<file path="src/rtl/pipe_stage_elastic_pkg.sv">
// ---------------------------------------------------------------------------
// pipe_stage_elastic_pkg
//
// Shared definitions for the elastic pipeline register chain.
//   - stage_state_e : per-stage occupancy state. The encoding is chosen so
//                     that the state value equals the number of words held
//                     (EMPTY=0, ONE=1, TWO=2), which lets the state register
//                     double as the stage's word count.
//   - occ_width()   : width of the chain-level occupancy counter, sized to
//                     hold 0..2*depth.
// ---------------------------------------------------------------------------
package pipe_stage_elastic_pkg;

  typedef enum logic [1:0] {
    ST_EMPTY = 2'd0,
    ST_ONE   = 2'd1,
    ST_TWO   = 2'd2
  } stage_state_e;

  // Each stage holds at most two words, so the chain holds at most 2*depth.
  function automatic int occ_width(input int depth);
    return $clog2(2 * depth + 1);
  endfunction

endpackage

</file>
<file path="src/rtl/pipe_skid_stage.sv">
// ---------------------------------------------------------------------------
// pipe_skid_stage
//
// One elastic pipeline stage built as a two-entry skid buffer. The upstream
// ready is a flop, so there is no combinational path from out_ready back to
// in_ready and no path from in_valid forward to out_valid. With out_ready
// held high the stage passes one word per cycle and never uses its skid
// register.
//
// Handshake: a word moves across a port on a rising edge where valid and
// ready are both high. valid never waits on ready; once valid is high the
// word and valid stay put until the transfer happens (or flush/clr).
//
// Ports
//   clk        rising-edge clock
//   clr        synchronous active-high reset: EMPTY, data regs <= RESET_VAL
//   flush      synchronous discard of held words (data regs keep values)
//   in_valid   upstream word present
//   in_ready   stage can accept a word (registered)
//   in_data    upstream payload
//   out_valid  stage holds a word (registered)
//   out_ready  downstream accepts
//   out_data   payload of the main register
//   count      words held (0..2); equal to the state encoding, and so also
//              serves as the FSM state view for debug
// ---------------------------------------------------------------------------
module pipe_skid_stage
  import pipe_stage_elastic_pkg::*;
#(
  parameter int               WIDTH     = 32,
  parameter logic [WIDTH-1:0] RESET_VAL = '0
) (
  input  logic             clk,
  input  logic             clr,
  input  logic             flush,
  input  logic             in_valid,
  output logic             in_ready,
  input  logic [WIDTH-1:0] in_data,
  output logic             out_valid,
  input  logic             out_ready,
  output logic [WIDTH-1:0] out_data,
  output logic [1:0]       count
);

  stage_state_e     state;
  logic [WIDTH-1:0] main_q;
  logic [WIDTH-1:0] skid_q;
  logic             valid_q;
  logic             ready_q;

  logic in_fire;
  logic out_fire;

  // Both fire terms use only the local flops plus the partner's handshake
  // input, so each transfer is decided by this stage alone.
  assign in_fire  = in_valid & ready_q;
  assign out_fire = valid_q & out_ready;

  // valid_q tracks (state != EMPTY) and ready_q tracks (state != TWO); they
  // are kept as their own flops so the handshake outputs come straight from
  // registers rather than from a decode of the state.
  always_ff @(posedge clk) begin
    if (clr) begin
      state   <= ST_EMPTY;
      main_q  <= RESET_VAL;
      skid_q  <= RESET_VAL;
      valid_q <= 1'b0;
      ready_q <= 1'b1;
    end else if (flush) begin
      // Drop everything held, including a word arriving this cycle. The
      // data registers are left alone; only the state forgets them.
      state   <= ST_EMPTY;
      valid_q <= 1'b0;
      ready_q <= 1'b1;
    end else begin
      case (state)
        ST_EMPTY: begin
          if (in_fire) begin
            main_q  <= in_data;
            state   <= ST_ONE;
            valid_q <= 1'b1;
            ready_q <= 1'b1;
          end
        end

        ST_ONE: begin
          if (in_fire && out_fire) begin
            // Pass-through: new word replaces the departing one.
            main_q <= in_data;
          end else if (in_fire) begin
            // Downstream stalled; park the new word behind the main word.
            skid_q  <= in_data;
            state   <= ST_TWO;
            ready_q <= 1'b0;
          end else if (out_fire) begin
            state   <= ST_EMPTY;
            valid_q <= 1'b0;
          end
        end

        ST_TWO: begin
          // ready_q is low here, so in_fire cannot occur.
          if (out_fire) begin
            main_q  <= skid_q;
            state   <= ST_ONE;
            ready_q <= 1'b1;
          end
        end

        default: begin
          state   <= ST_EMPTY;
          valid_q <= 1'b0;
          ready_q <= 1'b1;
        end
      endcase
    end
  end

  assign in_ready  = ready_q;
  assign out_valid = valid_q;
  assign out_data  = main_q;
  assign count     = state;

endmodule

</file>
<file path="src/rtl/pipe_stage_elastic.sv">
// ---------------------------------------------------------------------------
// pipe_stage_elastic
//
// Elastic pipeline register chain: DEPTH cascaded skid-buffer stages carrying
// a WIDTH-bit payload under valid/ready flow control. Nominal latency is
// DEPTH cycles; throughput is one word per cycle; while stalled the chain
// absorbs up to 2*DEPTH words before in_ready falls.
//
// Handshake: a word moves across a port on a rising edge where valid and
// ready are both high. valid never waits on ready; once valid is high the
// word and valid stay put until the transfer happens (or flush/clr).
//
// Ports
//   clk        rising-edge clock
//   clr        synchronous active-high reset (priority over flush/transfers)
//   flush      synchronous discard of all held words; a word delivered on
//              the flush cycle counts as delivered, an arriving one is lost
//   in_valid   upstream word present
//   in_ready   stage 0 can accept a word (registered)
//   in_data    upstream payload
//   out_valid  last stage holds a word
//   out_ready  downstream accepts
//   out_data   payload of the last stage's main register
//   occupancy  registered total of words held across all stages
// ---------------------------------------------------------------------------
module pipe_stage_elastic
  import pipe_stage_elastic_pkg::*;
#(
  parameter int               WIDTH     = 32,
  parameter int               DEPTH     = 1,
  parameter logic [WIDTH-1:0] RESET_VAL = '0,
  parameter int               OCC_W     = occ_width(DEPTH)
) (
  input  logic             clk,
  input  logic             clr,
  input  logic             flush,
  input  logic             in_valid,
  output logic             in_ready,
  input  logic [WIDTH-1:0] in_data,
  output logic             out_valid,
  input  logic             out_ready,
  output logic [WIDTH-1:0] out_data,
  output logic [OCC_W-1:0] occupancy
);

  // Link k joins the output port of stage k-1 to the input port of stage k;
  // link 0 is the chain input and link DEPTH is the chain output.
  logic             ch_valid [DEPTH+1];
  logic             ch_ready [DEPTH+1];
  logic [WIDTH-1:0] ch_data  [DEPTH+1];

  // Per-stage word count, equal to each stage's FSM state encoding.
  logic [1:0]       stage_count [DEPTH];

  logic [OCC_W-1:0] count_sum;
  logic [OCC_W-1:0] occ_q;
  logic             chain_in_fire;
  logic             chain_out_fire;

  assign ch_valid[0]     = in_valid;
  assign ch_data[0]      = in_data;
  assign in_ready        = ch_ready[0];

  assign out_valid       = ch_valid[DEPTH];
  assign out_data        = ch_data[DEPTH];
  assign ch_ready[DEPTH] = out_ready;

  for (genvar k = 0; k < DEPTH; k++) begin : g_stage
    pipe_skid_stage #(
      .WIDTH     (WIDTH),
      .RESET_VAL (RESET_VAL)
    ) u_stage (
      .clk       (clk),
      .clr       (clr),
      .flush     (flush),
      .in_valid  (ch_valid[k]),
      .in_ready  (ch_ready[k]),
      .in_data   (ch_data[k]),
      .out_valid (ch_valid[k+1]),
      .out_ready (ch_ready[k+1]),
      .out_data  (ch_data[k+1]),
      .count     (stage_count[k])
    );
  end

  // Words currently held, summed from the stage counts.
  always_comb begin
    count_sum = '0;
    for (int k = 0; k < DEPTH; k++) begin
      count_sum = count_sum + OCC_W'(stage_count[k]);
    end
  end

  assign chain_in_fire  = in_valid & ch_ready[0];
  assign chain_out_fire = ch_valid[DEPTH] & out_ready;

  // Internal stage-to-stage transfers conserve words, so the total after the
  // edge is the current sum plus the chain-boundary transfers. Registering
  // that keeps occupancy aligned with the stage counts on every cycle. The
  // sum cannot exceed 2*DEPTH: in_fire is impossible when stage 0 is full.
  always_ff @(posedge clk) begin
    if (clr || flush) begin
      occ_q <= '0;
    end else begin
      occ_q <= count_sum + OCC_W'(chain_in_fire) - OCC_W'(chain_out_fire);
    end
  end

  assign occupancy = occ_q;

endmodule

</file>
<file path="config.mk">
export PLATFORM = ihp-sg13g2
export DESIGN_NAME = pipe_stage_elastic
export DESIGN_NICKNAME = d
export VERILOG_FILES = /design/src/rtl/pipe_stage_elastic_pkg.sv /design/src/rtl/pipe_skid_stage.sv /design/src/rtl/pipe_stage_elastic.sv
export SDC_FILE = /design/constraint.sdc
export NUM_CORES = 1
export LEC_CHECK = 0
export BUFFER_PORTS_ARGS = -buffer_cell sg13g2_buf_4
export CAP_MARGIN = 10
export CORE_UTILIZATION = 51
export DETAILED_ROUTE_END_ITERATION = 8
export PLACE_DENSITY = 0.88
export RECOVER_POWER = 100
export SLEW_MARGIN = 40
export SYNTH_ARGS = -nofsm -noshare
export SYNTH_HDL_FRONTEND = slang
export SYNTH_SLANG_ARGS = --single-unit
export TNS_END_PERCENT = 1
</file>
<file path="constraint.sdc">
create_clock -name clk -period 1.1 [get_ports clk]
set_input_delay 0 -clock clk [delete_from_list [all_inputs] [get_ports clk]]
set_output_delay 0 -clock clk [all_outputs]
set_load 0.02 [all_outputs]
</file>
<file path="ihp-sg13g2_excerpts/config.mk">
# Some lines of ihp-sg13g2/config.mk
# A value set with ?= is a default, which the design's own settings replace.
export DONT_USE_CELLS += \
sg13g2_lgcp_1 \
sg13g2_sighold \
sg13g2_slgcp_1 \
sg13g2_dfrbp_2
export MIN_ROUTING_LAYER    ?= Metal2
export MAX_ROUTING_LAYER    ?= Metal5
</file>
<file path="ihp-sg13g2_excerpts/tech.lef">
# Some lines of ihp-sg13g2/lef/sg13g2_tech.lef
LAYER Metal2
  TYPE ROUTING ;
  DIRECTION VERTICAL ;
  PITCH 0.48 ;
  WIDTH 0.20 ;
END Metal2
LAYER Metal3
  TYPE ROUTING ;
  DIRECTION HORIZONTAL ;
  PITCH 0.42 ;
  WIDTH 0.20 ;
END Metal3
LAYER Metal4
  TYPE ROUTING ;
  DIRECTION VERTICAL ;
  PITCH 0.48 ;
  WIDTH 0.20 ;
END Metal4
LAYER Metal5
  TYPE ROUTING ;
  DIRECTION HORIZONTAL ;
  PITCH 0.42 ;
  WIDTH 0.20 ;
END Metal5
# Some lines of ihp-sg13g2/lef/sg13g2_stdcell.lef
SITE CoreSite
  CLASS CORE ;
  SIZE 0.48 BY 3.78 ;
END CoreSite
</file>
<file path="ihp-sg13g2_excerpts/setRC.tcl">
# Some lines of ihp-sg13g2/setRC.tcl
# kohm/um and pF/um, for estimates until the routed wires are extracted.
set_layer_rc -layer Metal2 -resistance 2.53519E-03 -capacitance 1.69121E-04
set_layer_rc -layer Metal3 -resistance 1.54329E-03 -capacitance 1.82832E-04
set_layer_rc -layer Metal4 -resistance 6.31424E-04 -capacitance 1.66454E-04
set_layer_rc -layer Metal5 -resistance 6.84051E-04 -capacitance 8.57431E-05
set_wire_rc -signal -resistance 2.07259E-03 -capacitance 1.73072E-04
set_wire_rc -clock -resistance 2.48603E-03 -capacitance 1.44812E-04
</file>
<file path="ihp-sg13g2_excerpts/cells.lib">
/* Parts of the Liberty data used for synthesis and timing (excerpt, values as in the source). It
   holds, for a selection of cell families, the type with the most total area after synthesis (run
   1). Some cells of the worst setup path after synthesis (run 1) are included. Some of that path's
   arcs have their delay table, with only the index points near the path's slews and loads.
   Everything else is left out. */
/* ihp-sg13g2/lib/sg13g2_stdcell_typ_1p20V_25C.lib */
library (sg13g2_stdcell_typ_1p20V_25C) {
  delay_model : table_lookup;
  capacitive_load_unit (1,pf);
  leakage_power_unit : "1pW";
  time_unit : "1ns";
  voltage_unit : "1V";
  nom_temperature : 25;
  nom_voltage : 1.2;
  operating_conditions (sg13g2_stdcell_typ_1p20V_25C) {
    process : 1;
    temperature : 25;
    voltage : 1.2;
  }
  lu_table_template (TIMING_DELAY_7x7ds1) {
    variable_1 : input_net_transition;
    variable_2 : total_output_net_capacitance;
  }
  cell (sg13g2_a21oi_2) {
    area : 14.5152;
    cell_leakage_power : 228.946;
    pin (Y) {
      direction : "output";
      function : "!((A1*A2)+B1)";
      timing () {
        related_pin : "A1";
        timing_sense : negative_unate;
        timing_type : combinational;
        cell_rise (TIMING_DELAY_7x7ds1) {
          index_1 ("0.0186, 0.0966");
          index_2 ("0.001, 0.0468");
          values ( \
            "0.0426892, 0.17852", \
            "0.0672979, 0.210893" \
          );
        }
      }
    }
    pin (A1) {
      direction : "input";
      capacitance : 0.00581304;
    }
    pin (A2) {
      direction : "input";
      capacitance : 0.00608028;
    }
    pin (B1) {
      direction : "input";
      capacitance : 0.00564011;
    }
  }
  cell (sg13g2_and2_2) {
    area : 10.8864;
    pin (X) {
      direction : "output";
      function : "(A*B)";
      timing () {
        related_pin : "A";
        timing_sense : positive_unate;
        timing_type : combinational;
        cell_fall (TIMING_DELAY_7x7ds1) {
          index_1 ("0.0966, 0.174");
          index_2 ("0.001, 0.0468, 0.078");
          values ( \
            "0.107872, 0.173003, 0.208541", \
            "0.134047, 0.201221, 0.236696" \
          );
        }
      }
    }
    pin (A) {
      direction : "input";
      capacitance : 0.00253864;
    }
    pin (B) {
      direction : "input";
      capacitance : 0.00255322;
    }
  }
  cell (sg13g2_buf_8) {
    area : 23.5872;
    pin (X) {
      direction : "output";
      function : "A";
      timing () {
        related_pin : "A";
        timing_sense : positive_unate;
        timing_type : combinational;
        cell_rise (TIMING_DELAY_7x7ds1) {
          index_1 ("0.174, 0.3294");
          index_2 ("0.001, 0.1872, 0.312");
          values ( \
            "0.118276, 0.194256, 0.23788", \
            "0.153844, 0.234287, 0.277558" \
          );
        }
        cell_fall (TIMING_DELAY_7x7ds1) {
          index_1 ("0.0186, 0.0966, 0.174");
          index_2 ("0.001, 0.1872");
          values ( \
            "0.0630408, 0.128584", \
            "0.100198, 0.166951", \
            "0.124937, 0.193854" \
          );
        }
      }
    }
    pin (A) {
      direction : "input";
      capacitance : 0.00856578;
    }
  }
  cell (sg13g2_dfrbpq_1) {
    area : 48.9888;
    cell_leakage_power : 510.516;
    pin (Q) {
      direction : "output";
      function : "IQ";
      timing () {
        related_pin : "CLK";
        timing_sense : non_unate;
        timing_type : rising_edge;
        cell_fall (TIMING_DELAY_7x7ds1) {
          index_1 ("0.0186, 0.0966, 0.174");
          index_2 ("0.0234, 0.039, 0.0648");
          values ( \
            "0.209118, 0.243731, 0.300859", \
            "0.246853, 0.281603, 0.338701", \
            "0.272107, 0.306819, 0.363899" \
          );
        }
      }
    }
    pin (CLK) {
      direction : "input";
      capacitance : 0.00276968;
    }
    pin (D) {
      direction : "input";
      capacitance : 0.00141962;
    }
    pin (RESET_B) {
      direction : "input";
      capacitance : 0.00508666;
    }
    ff (IQ,IQN) {
      clear : "RESET_B'";
      clocked_on : "CLK";
      next_state : "D";
    }
  }
  cell (sg13g2_mux2_1) {
    area : 18.144;
    cell_leakage_power : 246.339;
    pin (X) {
      direction : "output";
      function : "(!S*A0)+(S*A1)";
    }
    pin (A0) {
      direction : "input";
      capacitance : 0.00278055;
    }
    pin (A1) {
      direction : "input";
      capacitance : 0.00288461;
    }
    pin (S) {
      direction : "input";
      capacitance : 0.00505031;
    }
  }
  cell (sg13g2_nand2_2) {
    area : 10.8864;
    cell_leakage_power : 160.595;
    pin (Y) {
      direction : "output";
      function : "!(A*B)";
      timing () {
        related_pin : "B";
        timing_sense : negative_unate;
        timing_type : combinational;
        cell_fall (TIMING_DELAY_7x7ds1) {
          index_1 ("0.0186, 0.0966");
          index_2 ("0.001, 0.0468");
          values ( \
            "0.0335398, 0.133185", \
            "0.0573555, 0.170153" \
          );
        }
      }
    }
    pin (A) {
      direction : "input";
      capacitance : 0.00559162;
    }
    pin (B) {
      direction : "input";
      capacitance : 0.00571313;
    }
  }
  cell (sg13g2_nor3_1) {
    area : 9.072;
    cell_leakage_power : 95.0841;
    pin (Y) {
      direction : "output";
      function : "!(A+B+C)";
    }
    pin (A) {
      direction : "input";
      capacitance : 0.00301098;
    }
    pin (B) {
      direction : "input";
      capacitance : 0.00302226;
    }
    pin (C) {
      direction : "input";
      capacitance : 0.00289876;
    }
  }
  cell (sg13g2_nor4_2) {
    area : 21.7728;
    pin (Y) {
      direction : "output";
      function : "!(A+B+C+D)";
      timing () {
        related_pin : "B";
        timing_sense : negative_unate;
        timing_type : combinational;
        cell_rise (TIMING_DELAY_7x7ds1) {
          index_1 ("0.0186, 0.0966, 0.174");
          index_2 ("0.001, 0.0468, 0.078");
          values ( \
            "0.106402, 0.381209, 0.565723", \
            "0.131772, 0.407908, 0.592791", \
            "0.148284, 0.429142, 0.614416" \
          );
        }
      }
    }
    pin (A) {
      direction : "input";
      capacitance : 0.00575888;
    }
    pin (B) {
      direction : "input";
      capacitance : 0.00571716;
    }
    pin (C) {
      direction : "input";
      capacitance : 0.00567206;
    }
    pin (D) {
      direction : "input";
      capacitance : 0.00553397;
    }
  }
}
</file>
The excerpt's cells in the synthesized netlist (run 1)
{"lib_cell": "dfrbpq_1", "count": 70, "area_um2": 3429.2}
{"lib_cell": "nor3_1", "count": 66, "area_um2": 598.8}
{"lib_cell": "mux2_1", "count": 32, "area_um2": 580.6}
{"lib_cell": "a21oi_2", "count": 30, "area_um2": 435.5}
{"lib_cell": "nand2_2", "count": 32, "area_um2": 348.4}
{"lib_cell": "buf_8", "count": 4, "area_um2": 94.3}
{"lib_cell": "nor4_2", "count": 1, "area_um2": 21.8}
{"lib_cell": "and2_2", "count": 1, "area_um2": 10.9}
{"lib_cell": "other types (20)", "count": 140, "area_um2": 1193.8}
{"lib_cell": "total", "count": 376, "area_um2": 6713.2}

Cell delays on the worst setup path before layout (run 1)
Ideal clock, no wire load.
{"block": "synth_launch", "path_kind": "register -> register", "launch_clk_at_ns": 0.0000}
{"lib_cell": "dfrbpq_1", "arc": "CLK->Q", "edge_in_out": "rise->fall", "input_slew_ns": 0.0000, "fanout": 5, "load_cap_pF": 0.0338, "cell_delay_ns": 0.2231, "out_arrival_ns": 0.2231}
{"lib_cell": "and2_2", "arc": "A->X", "edge_in_out": "fall->fall", "input_slew_ns": 0.1095, "fanout": 1, "load_cap_pF": 0.0084, "cell_delay_ns": 0.1228, "out_arrival_ns": 0.3459}
{"lib_cell": "buf_8", "arc": "A->X", "edge_in_out": "fall->fall", "input_slew_ns": 0.0313, "fanout": 7, "load_cap_pF": 0.0228, "cell_delay_ns": 0.0768, "out_arrival_ns": 0.4227}
{"lib_cell": "nor4_2", "arc": "B->Y", "edge_in_out": "fall->rise", "input_slew_ns": 0.0245, "fanout": 5, "load_cap_pF": 0.0323, "cell_delay_ns": 0.2963, "out_arrival_ns": 0.7190}
{"lib_cell": "buf_8", "arc": "A->X", "edge_in_out": "rise->rise", "input_slew_ns": 0.3282, "fanout": 10, "load_cap_pF": 0.0595, "cell_delay_ns": 0.1788, "out_arrival_ns": 0.8978}
{"lib_cell": "nand2_2", "arc": "B->Y", "edge_in_out": "rise->fall", "input_slew_ns": 0.0547, "fanout": 1, "load_cap_pF": 0.0059, "cell_delay_ns": 0.0558, "out_arrival_ns": 0.9536}
{"lib_cell": "a21oi_2", "arc": "A1->Y", "edge_in_out": "fall->rise", "input_slew_ns": 0.0334, "fanout": 1, "load_cap_pF": 0.0014, "cell_delay_ns": 0.0486, "out_arrival_ns": 1.0022}
{"block": "synth_path_end", "arrival_time_ns": 1.0022, "t_required_ns": 0.9717, "path_slack_ns": -0.0305}

==> results.tsv, run 1 <==
stage	metric	value	unit
drt	vias	3805	
placed_design	io_buffers	72	
clock_tree	cts_made_buffers	17	
clock_tree	cts_root_buf	buf_4	
clock_tree	clk_pin_slew	40	ps
setup_path	crit_fanout	8	
logic_synthesis	ys.warnings.count	1	
run_status	violations	fanout limit, setup timing	
setup_path	cp-end-kind	flop	
setup_path	crit_required	1300	ps
sta	tightestPinTransition	237	ps
clock_tree	clkLatencyLatePin	340	ps
floorplanning	num_rows	29	
final_layout	final_cell_mix	tiehi, buf_1, dfrbpq_1	
final_layout	layout.cells.non_filler	619	
floorplanning	die_area	0.0224	mm2
grt	top_usage_layer	Metal2	
grt	grt_usage	10.2	%
grt	grt.overflow.total	0	
sta	max_freq	899	MHz
power	p_total	6.36	mW
sta	drv_slew	0	
sta	hold_viol	0	
logic_synthesis	synth_xor_area_share	0.432	%
floorplanning	core_area	0.0125	mm2
floorplanning	die_h	150	um
power	ir_drop	0.00695	V
grt	metal4_usage	0.719	%
sta	relSlewSlack	90.6	%
final_layout	final_nets	643	
final_layout	regArea	0.00344	mm2
final_layout	diodes	0	
clock_tree	cts_tree	built	
placed_design	post_dp_cell_area	0.00852	mm2
sta	rsz0062_at_grt	true	
grt	grt_use_metal2	28.5	%
power	power_density	647	mW/mm2
power	cellLeakagePower	263	nW
final_layout	mostFrequentLayoutCell	tiehi	
logic_synthesis	synth-compound-area-share	13.2	%
placed_design	dp.cells	542	
floorplanning	ios	73	
logic_synthesis	synthSimpleGateAreaFrac	21.2	%
grt	grt_max_degree	17	
run_status	status	finished, violations left	
floorplanning	tapCellCount	0	
sta	fin_crit_sh	101	%
sta	finalSetupViolCount	2	
floorplanning	die_width	150	um
placed_design	post-dp-hpwl	10.7	mm
final_layout	multi_input_area	0.00314	mm2
drt	dr.pass1.iters	4	
clock_tree	cts_buffer_depth	2	
final_layout	synthToLayoutAreaGrowth	46.4	%
clock_tree	cts.htree.levels	4	
logic_synthesis	syn_area	0.00671	mm2
sta	drv_fanout	1	
sta	hold_slack	209	ps
placed_design	place.gp.congestion	0.492	
grt	grt_pass1_vias	3630	
logic_synthesis	syn_inst	376	
grt	grt_first_pass_wirelength	25.3	mm
logic_synthesis	synth_comb_area_leader	simple AND/OR/NAND/NOR gates	
placed_design	dp_slack	-149	ps
clock_tree	cts_num_sinks	70	
final_layout	fin_area	0.00982	mm2
setup_path	critPathKind	flop to flop	
grt	antenna_found_initial	0	
drt	ant_nets	0	
drt	via_per_inst	6.15	
logic_synthesis	synth_seq_cells	70	
grt	use_metal3	13.3	%
final_layout	fin_util	78.5	%
final_layout	drive_gt1_share	32.3	%
logic_synthesis	yosysSeqAreaShare	51.1	%
final_layout	fillers	444	
logic_synthesis	synth.distinct_cells	28	
drt	drtIter0Drc	324	
sta	worst_slack	-12.2	ps
sta	fin_worst_skew	6.00	ps
drt	drt-total-wl	18.0	mm
setup_path	critical_path_arrival	1310	ps
sta	fin_setup_tns	-13.7	ps
floorplanning	start_util	53.6	%
setup_path	critPathLaunchType	flop	
sta	period_needed	1110	ps
logic_synthesis	synth_mux_area_share	8.65	%
logic_synthesis	syn_avg_cell_area	17.9	um2
run	cap_violations	0	
min_path	hold_class	input pin to flop	
drt	drc_errors	0	
drt	avgRoutedWirePerCell	29.1	um
[routing by layer]
layer | wire length (um) | share of wire [%]
Metal3 | 6710 | 37
Metal2 | 9490 | 53
Metal5 | 9 | 0.050
Metal4 | 1840 | 10
[cell usage after synthesis, drive strengths merged]
cell type / instances / share of area (%)
a22oi: 1 / 0.16
mux2: 32 / 8.6
nor2: 6 / 0.65
nand3b: 2 / 0.38
a21oi: 71 / 12
tiehi: 1 / 0.11
nor3: 66 / 8.9
nand2: 67 / 9.0
nand2b: 3 / 0.41
nand3: 3 / 0.41
nor2b: 2 / 0.27
inv: 2 / 0.16
a21o: 3 / 0.57
nor4: 1 / 0.32
or2: 1 / 0.14
and2: 2 / 0.30
buf: 36 / 5.2
dfrbpq: 70 / 51
and3: 1 / 0.19
o21ai: 3 / 0.41
or4: 1 / 0.22
xnor2: 2 / 0.43
[state kept, by name, summed over array words and instances, names as in the netlist]
| name | count |
|---|---|
| g_stage.u_stage.out_data | 32 |
| g_stage.u_stage.skid_q | 32 |
| g_stage.u_stage.count | 2 |
| occupancy | 2 |
| g_stage.u_stage.in_ready | 1 |
| g_stage.u_stage.out_valid | 1 |
[worst paths after layout]
kind	from	end	slack, ps	cells after the start
worst min-delay path	in_data[15]	g_stage[0].u_stage.skid_q[15]	210	4
worst max register to register	g_stage[0].u_stage.count[0]	g_stage[0].u_stage.out_data[24]	-10	6
worst max-delay path	g_stage[0].u_stage.count[0]	g_stage[0].u_stage.out_data[24]	-10	6
worst min register to register	g_stage[0].u_stage.out_data[1]	g_stage[0].u_stage.out_data[1]	290	2
[layout make-up]
cell class              count  share of cell area (%)
flip-flops and latches     70                    35.0
tie cells                  70                    5.17
multi-input cells         267                    31.9
clock buffers              22                    4.36
clock inverters            10                   0.554
inverters                   2                   0.111
repair buffers            178                    22.9
[timing repair]
item / in CTS / in global routing
setup buffers: 2 / 6
setup endpoints to repair: 23 / 41
hold buffers: 37 / 0
pin swaps: 1 / 21
endpoints found under the hold margin: 60 / 0
gates resized for setup: 9 / 56
[critical path, cell delays in order (launching register included)]
cell and delay, ps:
dfrbpq_2 200, nand2b_2 130, o21ai_1 170, buf_2 140, buf_4 120, a21oi_1 100
nor3_2 120
[power by group]
group / switching (mW) / internal [mW]
Sequential: 0.0456 / 3.57
Combinational: 0.411 / 0.361
Clock: 0.795 / 1.18
[cell families after synthesis]
group | count (synthesis)
XOR/XNOR | 2
buffers and inverters | 38
AO/OA/AOI/OAI | 78
flip-flops | 70
other | 1
multiplexers | 32
AND/OR/NAND/NOR | 155
Power figures use the tool's default switching activity.
==> run 2, diff against run 1 <==
- CORE_UTILIZATION: 51 -> 55
- PLACE_DENSITY: 0.88 -> 0.9
- clock period: 1.1 -> 1.3 ns (I/O delays scaled with it)
==> results.tsv, run 2 (synthesized netlist as in run 1, its figures left out) <==
stage	metric	value	unit	change
grt	grt_pass1_vias	3484		-4.0%
sta	rsz0062_at_grt	true		
drt	drc_errors	0		unchanged
final_layout	synthToLayoutAreaGrowth	37.1	%	
min_path	hold_class	input pin to flop		
drt	ant_nets	0		unchanged
clock_tree	cts_root_buf	buf_4		
sta	tightestPinTransition	188	ps	-49.1 ps
setup_path	r2r_cells	6		unchanged
sta	fin_worst_skew	7.63	ps	+1.63 ps
clock_tree	clk_pin_slew	30	ps	about the same
clock_tree	cts_num_sinks	70		unchanged
sta	fin_crit_sh	94.7	%	-6.4 points
run_status	violations	fanout limit		
clock_tree	cts_tree	built		
clock_tree	cts_setup_buffers	0		-2
sta	relSlewSlack	92.5	%	+2.0 points
floorplanning	start_util	57.7	%	+4.1 points
min_path	worstHoldStart	in_data[18]		
sta	drv_slew	0		unchanged
setup_path	cp-end-kind	flop		
power	power_density	562	mW/mm2	-13%
power	p_total	5.17	mW	-19%
placed_design	place.gp.congestion	0.508		+3.1%
floorplanning	die_h	145	um	-2.8%
clock_tree	clkLatencyLatePin	330	ps	about the same
grt	grt_usage	9.92	%	-0.25 points
drt	vias	3380		-11%
floorplanning	die_area	0.0212	mm2	-5.6%
final_layout	diodes	0		unchanged
final_layout	final_nets	628		-2.3%
sta	fin_setup_tns	0	ps	+13.7 ps
setup_path	timing.rr.start	g_stage[0].u_stage.count[0]		
floorplanning	ios	73		unchanged
drt	drtIter0Drc	279		-14%
min_path	min_path_cells	4		unchanged
clock_tree	cts_buffer_depth	2		unchanged
floorplanning	num_rows	28		-3.4%
setup_path	critPathLaunchType	flop		
setup_path	crit_fanout	8		unchanged
final_layout	fin_util	79.1	%	+0.65 points
setup_path	r2r_end	g_stage[0].u_stage.out_data[3]		
grt	grt_first_pass_wirelength	23.5	mm	-6.9%
clock_tree	cts_made_buffers	17		unchanged
floorplanning	tapCellCount	0		unchanged
power	ir_drop	0.00896	V	+29%
min_path	hold_end	g_stage[0].u_stage.skid_q[18]		
drt	via_per_inst	5.64		-8.2%
power	cellLeakagePower	226	nW	-14%
drt	dr.pass1.iters	4		unchanged
floorplanning	core_area	0.0116	mm2	-7.1%
setup_path	r2r_slack	70	ps	+80 ps
placed_design	post-dp-hpwl	10.3	mm	-3.7%
sta	finalSetupViolCount	0		-2
clock_tree	cts.htree.levels	4		unchanged
grt	antenna_found_initial	0		unchanged
final_layout	fin_area	0.00920	mm2	-6.3%
placed_design	post_dp_cell_area	0.00840	mm2	-1.4%
final_layout	drive_gt1_share	24.5	%	-7.8 points
drt	avgRoutedWirePerCell	24.8	um	-15%
sta	period_needed	1230	ps	+120 ps
drt	drt-total-wl	14.9	mm	-18%
floorplanning	die_width	145	um	-2.8%
sta	drv_fanout	1		unchanged
grt	grt_max_degree	17		unchanged
setup_path	critical_path_arrival	1440	ps	+130 ps
run	cap_violations	0		unchanged
final_layout	final_cell_mix	dfrbpq_1, tiehi, nor3_1		
placed_design	io_buffers	72		unchanged
setup_path	crit_required	1500	ps	+200 ps
sta	max_freq	812	MHz	-9.7%
run_status	status	finished, violations left		
setup_path	critPathKind	flop to flop		
grt	grt.overflow.total	0		unchanged
sta	hold_viol	0		unchanged
[run 2: worst max path at each step]
stage / start / end / slack [ps] / depth (start not counted)
finish: g_stage[0].u_stage.count[0] / g_stage[0].u_stage.out_data[3] / 70 / 6
global route: g_stage[0].u_stage.out_valid / g_stage[0].u_stage.out_data[3] / -30 / 6
CTS: g_stage[0].u_stage.out_valid / g_stage[0].u_stage.out_data[3] / 30 / 6
detailed placement: g_stage[0].u_stage.count[0] / g_stage[0].u_stage.out_data[2] / 110 / 6
global placement: g_stage[0].u_stage.count[0] / g_stage[0].u_stage.out_data[2] / 150 / 6
floorplan: g_stage[0].u_stage.out_valid / g_stage[0].u_stage.skid_q[0] / 170 / 6
[run 2: repair_timing]
action                                  4_1_cts  5_1_grt
endpoints found under the setup margin        0       10
resized for setup                             0        4
hold endpoints to repair                     51        0
hold buffers                                 36        0
[run 2: cell type report]
class	instances	area [um2]
clock buffer	17	392
clock inverter	10	54.4
fill	460	2430
inverter	2	10.9
multi-input combinational	267	2910
sequential	70	3430
tie	70	508
timing repair buffer	163	1890
[run 2: metal layers]
layer   vias up  track usage [%]  part of all wire, %  routed length [um]
Metal1     1731                -                    -                   -
Metal2     1520             27.9                   55                8250
Metal3      126             13.5                   39                5830
Metal4        3            0.153                  5.1                 764
Metal5        -                0                 0.16                  24
[run 2: critical path: stages, from the launching register on]
cell	delay, ps
dfrbpq_1	230
nand2b_1	120
buf_2	160
buf_4	170
mux2_1	180
nor3_1	160
nor3_1	90
[run 2: report_power, final]
| part | total (mW) | internal (mW) | switching [mW] |
|---|---|---|---|
| logic | 0.552 | 0.254 | 0.298 |
| clock network | 1.56 | 0.949 | 0.615 |
| registers | 3.05 | 3.02 | 0.0343 |
[run 2: metrics by stage]
step | setup WS, ps | hold slack (ps) | instances
2_1_floorplan | 170 | 99.2 | 445
3_5_place_dp | 111 | 171 | 536
5_1_grt | -28.6 | 194 | 599
3_3_place_gp | 152 | 169 | 536
4_1_cts | 25.4 | 203 | 599
6_report | 68.3 | 215 | 599
==> run 3, diff against run 2 <==
==> constraint.sdc (replaced) <==
create_clock -name clk -period 1.3 [get_ports clk]
set_input_delay 0.26 -clock clk [delete_from_list [all_inputs] [get_ports clk]]
set_output_delay 0.26 -clock clk [all_outputs]
set_load 0.02 [all_outputs]
==> results.tsv, run 3 (synthesized netlist as in run 1, its figures left out) <==
stage	metric	value	unit	change
floorplanning	die_h	145	um	unchanged
setup_path	cp-end-kind	flop		
floorplanning	tapCellCount	0		unchanged
grt	grt_first_pass_wirelength	21.3	mm	-9.7%
sta	max_freq	814	MHz	+0.26%
final_layout	diodes	0		unchanged
min_path	hold_end	g_stage[0].u_stage.skid_q[3]		
sta	rsz0062_at_grt	true		
power	cellLeakagePower	255	nW	+13%
final_layout	final_cell_mix	dfrbpq_1, tiehi, nor3_1		
floorplanning	num_rows	28		unchanged
setup_path	critPathLaunchType	flop		
final_layout	fin_area	0.00852	mm2	-7.4%
drt	vias	3228		-4.5%
run_status	violations	fanout limit		
clock_tree	cts_buffer_depth	2		unchanged
setup_path	r2r_end	g_stage[0].u_stage.skid_q[0]		
sta	fin_crit_sh	94.5	%	-0.24 points
sta	drv_fanout	1		unchanged
run_status	status	finished, violations left		
power	p_int	4.17	mW	-1.3%
clock_tree	clk_pin_slew	30	ps	about the same
grt	grt.overflow.total	0		unchanged
clock_tree	ctsHoldBuffers	0		-100%
power	ir_drop	0.00527	V	-41%
run	cap_violations	0		unchanged
power	p_switching	920	uW	-2.9%
clock_tree	cts_tree	built		
grt	grt_max_degree	17		unchanged
setup_path	crit_required	1500	ps	about the same
drt	drtIter0Drc	256		-8.2%
power	p_comb_share	9.2	%	-1.5 points
drt	via_per_inst	5.76		+2.2%
sta	fin_worst_skew	3.42	ps	-4.22 ps
final_layout	synthToLayoutAreaGrowth	27.0	%	
sta	hold_viol	0		unchanged
min_path	hold_class	input pin to flop		
setup_path	crit_fanout	8		unchanged
grt	grt_pass1_vias	3231		-7.3%
drt	avgRoutedWirePerCell	23.7	um	-4.5%
clock_tree	cts_setup_buffers	0		unchanged
setup_path	timing.rr.start	g_stage[0].u_stage.count[1]		
drt	drt-total-wl	13.3	mm	-11%
power	p_sw_share	18.1	%	-0.23 points
clock_tree	cts_made_buffers	17		unchanged
setup_path	r2r_slack	70	ps	about the same
floorplanning	start_util	57.7	%	unchanged
placed_design	post-dp-hpwl	10.3	mm	about the same
floorplanning	core_area	0.0116	mm2	unchanged
floorplanning	die_area	0.0212	mm2	unchanged
drt	drc_errors	0		unchanged
sta	finalSetupViolCount	0		unchanged
placed_design	place.gp.congestion	0.507		-0.24%
sta	relSlewSlack	92.5	%	about the same
clock_tree	cts_num_sinks	70		unchanged
placed_design	io_buffers	72		unchanged
grt	grt_usage	8.81	%	-1.1 points
power	seq_power_share	60.0	%	+0.9 points
clock_tree	clkLatencyLatePin	330	ps	about the same
min_path	worstHoldStart	in_data[3]		
drt	ant_nets	0		unchanged
sta	hold_slack	95.4	ps	-120 ps
power	p_clk_share	30.8	%	+0.6 points
setup_path	critPathKind	flop to flop		
setup_path	r2r_cells	7		+1
placed_design	post_dp_cell_area	0.00839	mm2	-0.22%
floorplanning	ios	73		unchanged
sta	tightestPinTransition	189	ps	+1.34 ps
final_layout	final_nets	589		-6.2%
sta	worst_slack	71.4	ps	+3.15 ps
floorplanning	die_width	145	um	unchanged
clock_tree	cts.htree.levels	4		unchanged
final_layout	fillers	495		+7.6%
setup_path	critical_path_arrival	1430	ps	about the same
min_path	min_path_cells	3		-1
sta	period_needed	1230	ps	-3.15 ps
grt	antenna_found_initial	0		unchanged
clock_tree	cts_root_buf	buf_4		
final_layout	drive_gt1_share	24.3	%	-0.26 points
drt	dr.pass1.iters	4		unchanged
final_layout	fin_util	73.3	%	-5.8 points
power	power_density	597	mW/mm2	+6.2%
placed_design	dp_slack	20.2	ps	-90.4 ps
sta	drv_slew	0		unchanged
==> run 3: cell types whose count changed in the layout (fill, tap and decap cells not counted) <==
cell / before / now
and2_1: 1 / 2
a21oi_2: 30 / 20
buf_4: 47 / 42
and2_2: 1 / 0
buf_2: 19 / 23
buf_8: 17 / 18
buf_1: 61 / 58
dlygate4sd3_1: 36 / 0
a21oi_1: 41 / 51
==> run 3: power by group through the flow <==
stage / Sequential (mW) / Combinational [mW] / Clock, mW
after global routing: 3.06 / 0.516 / 1.68
after CTS: 3.06 / 0.513 / 1.58
after global placement: 3.08 / 0.497 / 0
after detailed placement: 3.09 / 0.510 / 0
final: 3.05 / 0.470 / 1.56
after floorplan: 3.12 / 0.234 / 0
==> run 3: what timing repair did <==
action	CTS	global route
resized for setup	0	6
setup endpoints to repair	0	15
hold endpoints to repair	0	0
==> run 3: routing by layer <==
layer / wire length, um / track usage [%]
Metal2: 7470 / 24.1
Metal4: 394 / 0.283
Metal5: 0 / 0
Metal3: 5410 / 12.4
==> run 3: stage by stage <==
stage | total power, mW | setup TNS [ps] | std cells
after floorplan | 3.35 | 0 | 445
after global routing | 5.25 | -43.8 | 560
after detailed placement | 3.60 | 0 | 533
after global placement | 3.58 | 0 | 533
after CTS | 5.15 | 0 | 560
final | 5.09 | 0 | 560
==> run 3: worst max-delay path by stage <==
stage | from | to | slack [ps] | depth (start not counted)
after floorplan | g_stage[0].u_stage.out_valid | g_stage[0].u_stage.skid_q[0] | 170 | 6
after global placement | out_ready | g_stage[0].u_stage.out_data[8] | 80 | 7
after detailed placement | out_ready | g_stage[0].u_stage.out_data[23] | 20 | 7
after CTS | g_stage[0].u_stage.count[0] | g_stage[0].u_stage.out_data[15] | 20 | 7
after global routing | g_stage[0].u_stage.count[1] | g_stage[0].u_stage.skid_q[23] | -10 | 7
final | g_stage[0].u_stage.count[1] | g_stage[0].u_stage.skid_q[0] | 70 | 7
==> run 3: layout make-up <==
cell class	instances	area (um2)	share of cell area, %
Inverter	2	10.9	0.128
Clock inverter	10	54.4	0.639
Sequential cell	70	3430	40.2
Tie cell	70	508	5.96
Timing Repair Buffer	124	1270	14.9
Clock buffer	17	392	4.60
Multi-Input combinational cell	267	2860	33.5
==> run 3: critical path, cell delays in order, from the launching register on <==
cell	delay, ps
dfrbpq_1	230
buf_1	110
nand2b_1	110
nor4_2	170
buf_4	170
buf_2	150
nand2_2	70
a21oi_1	70
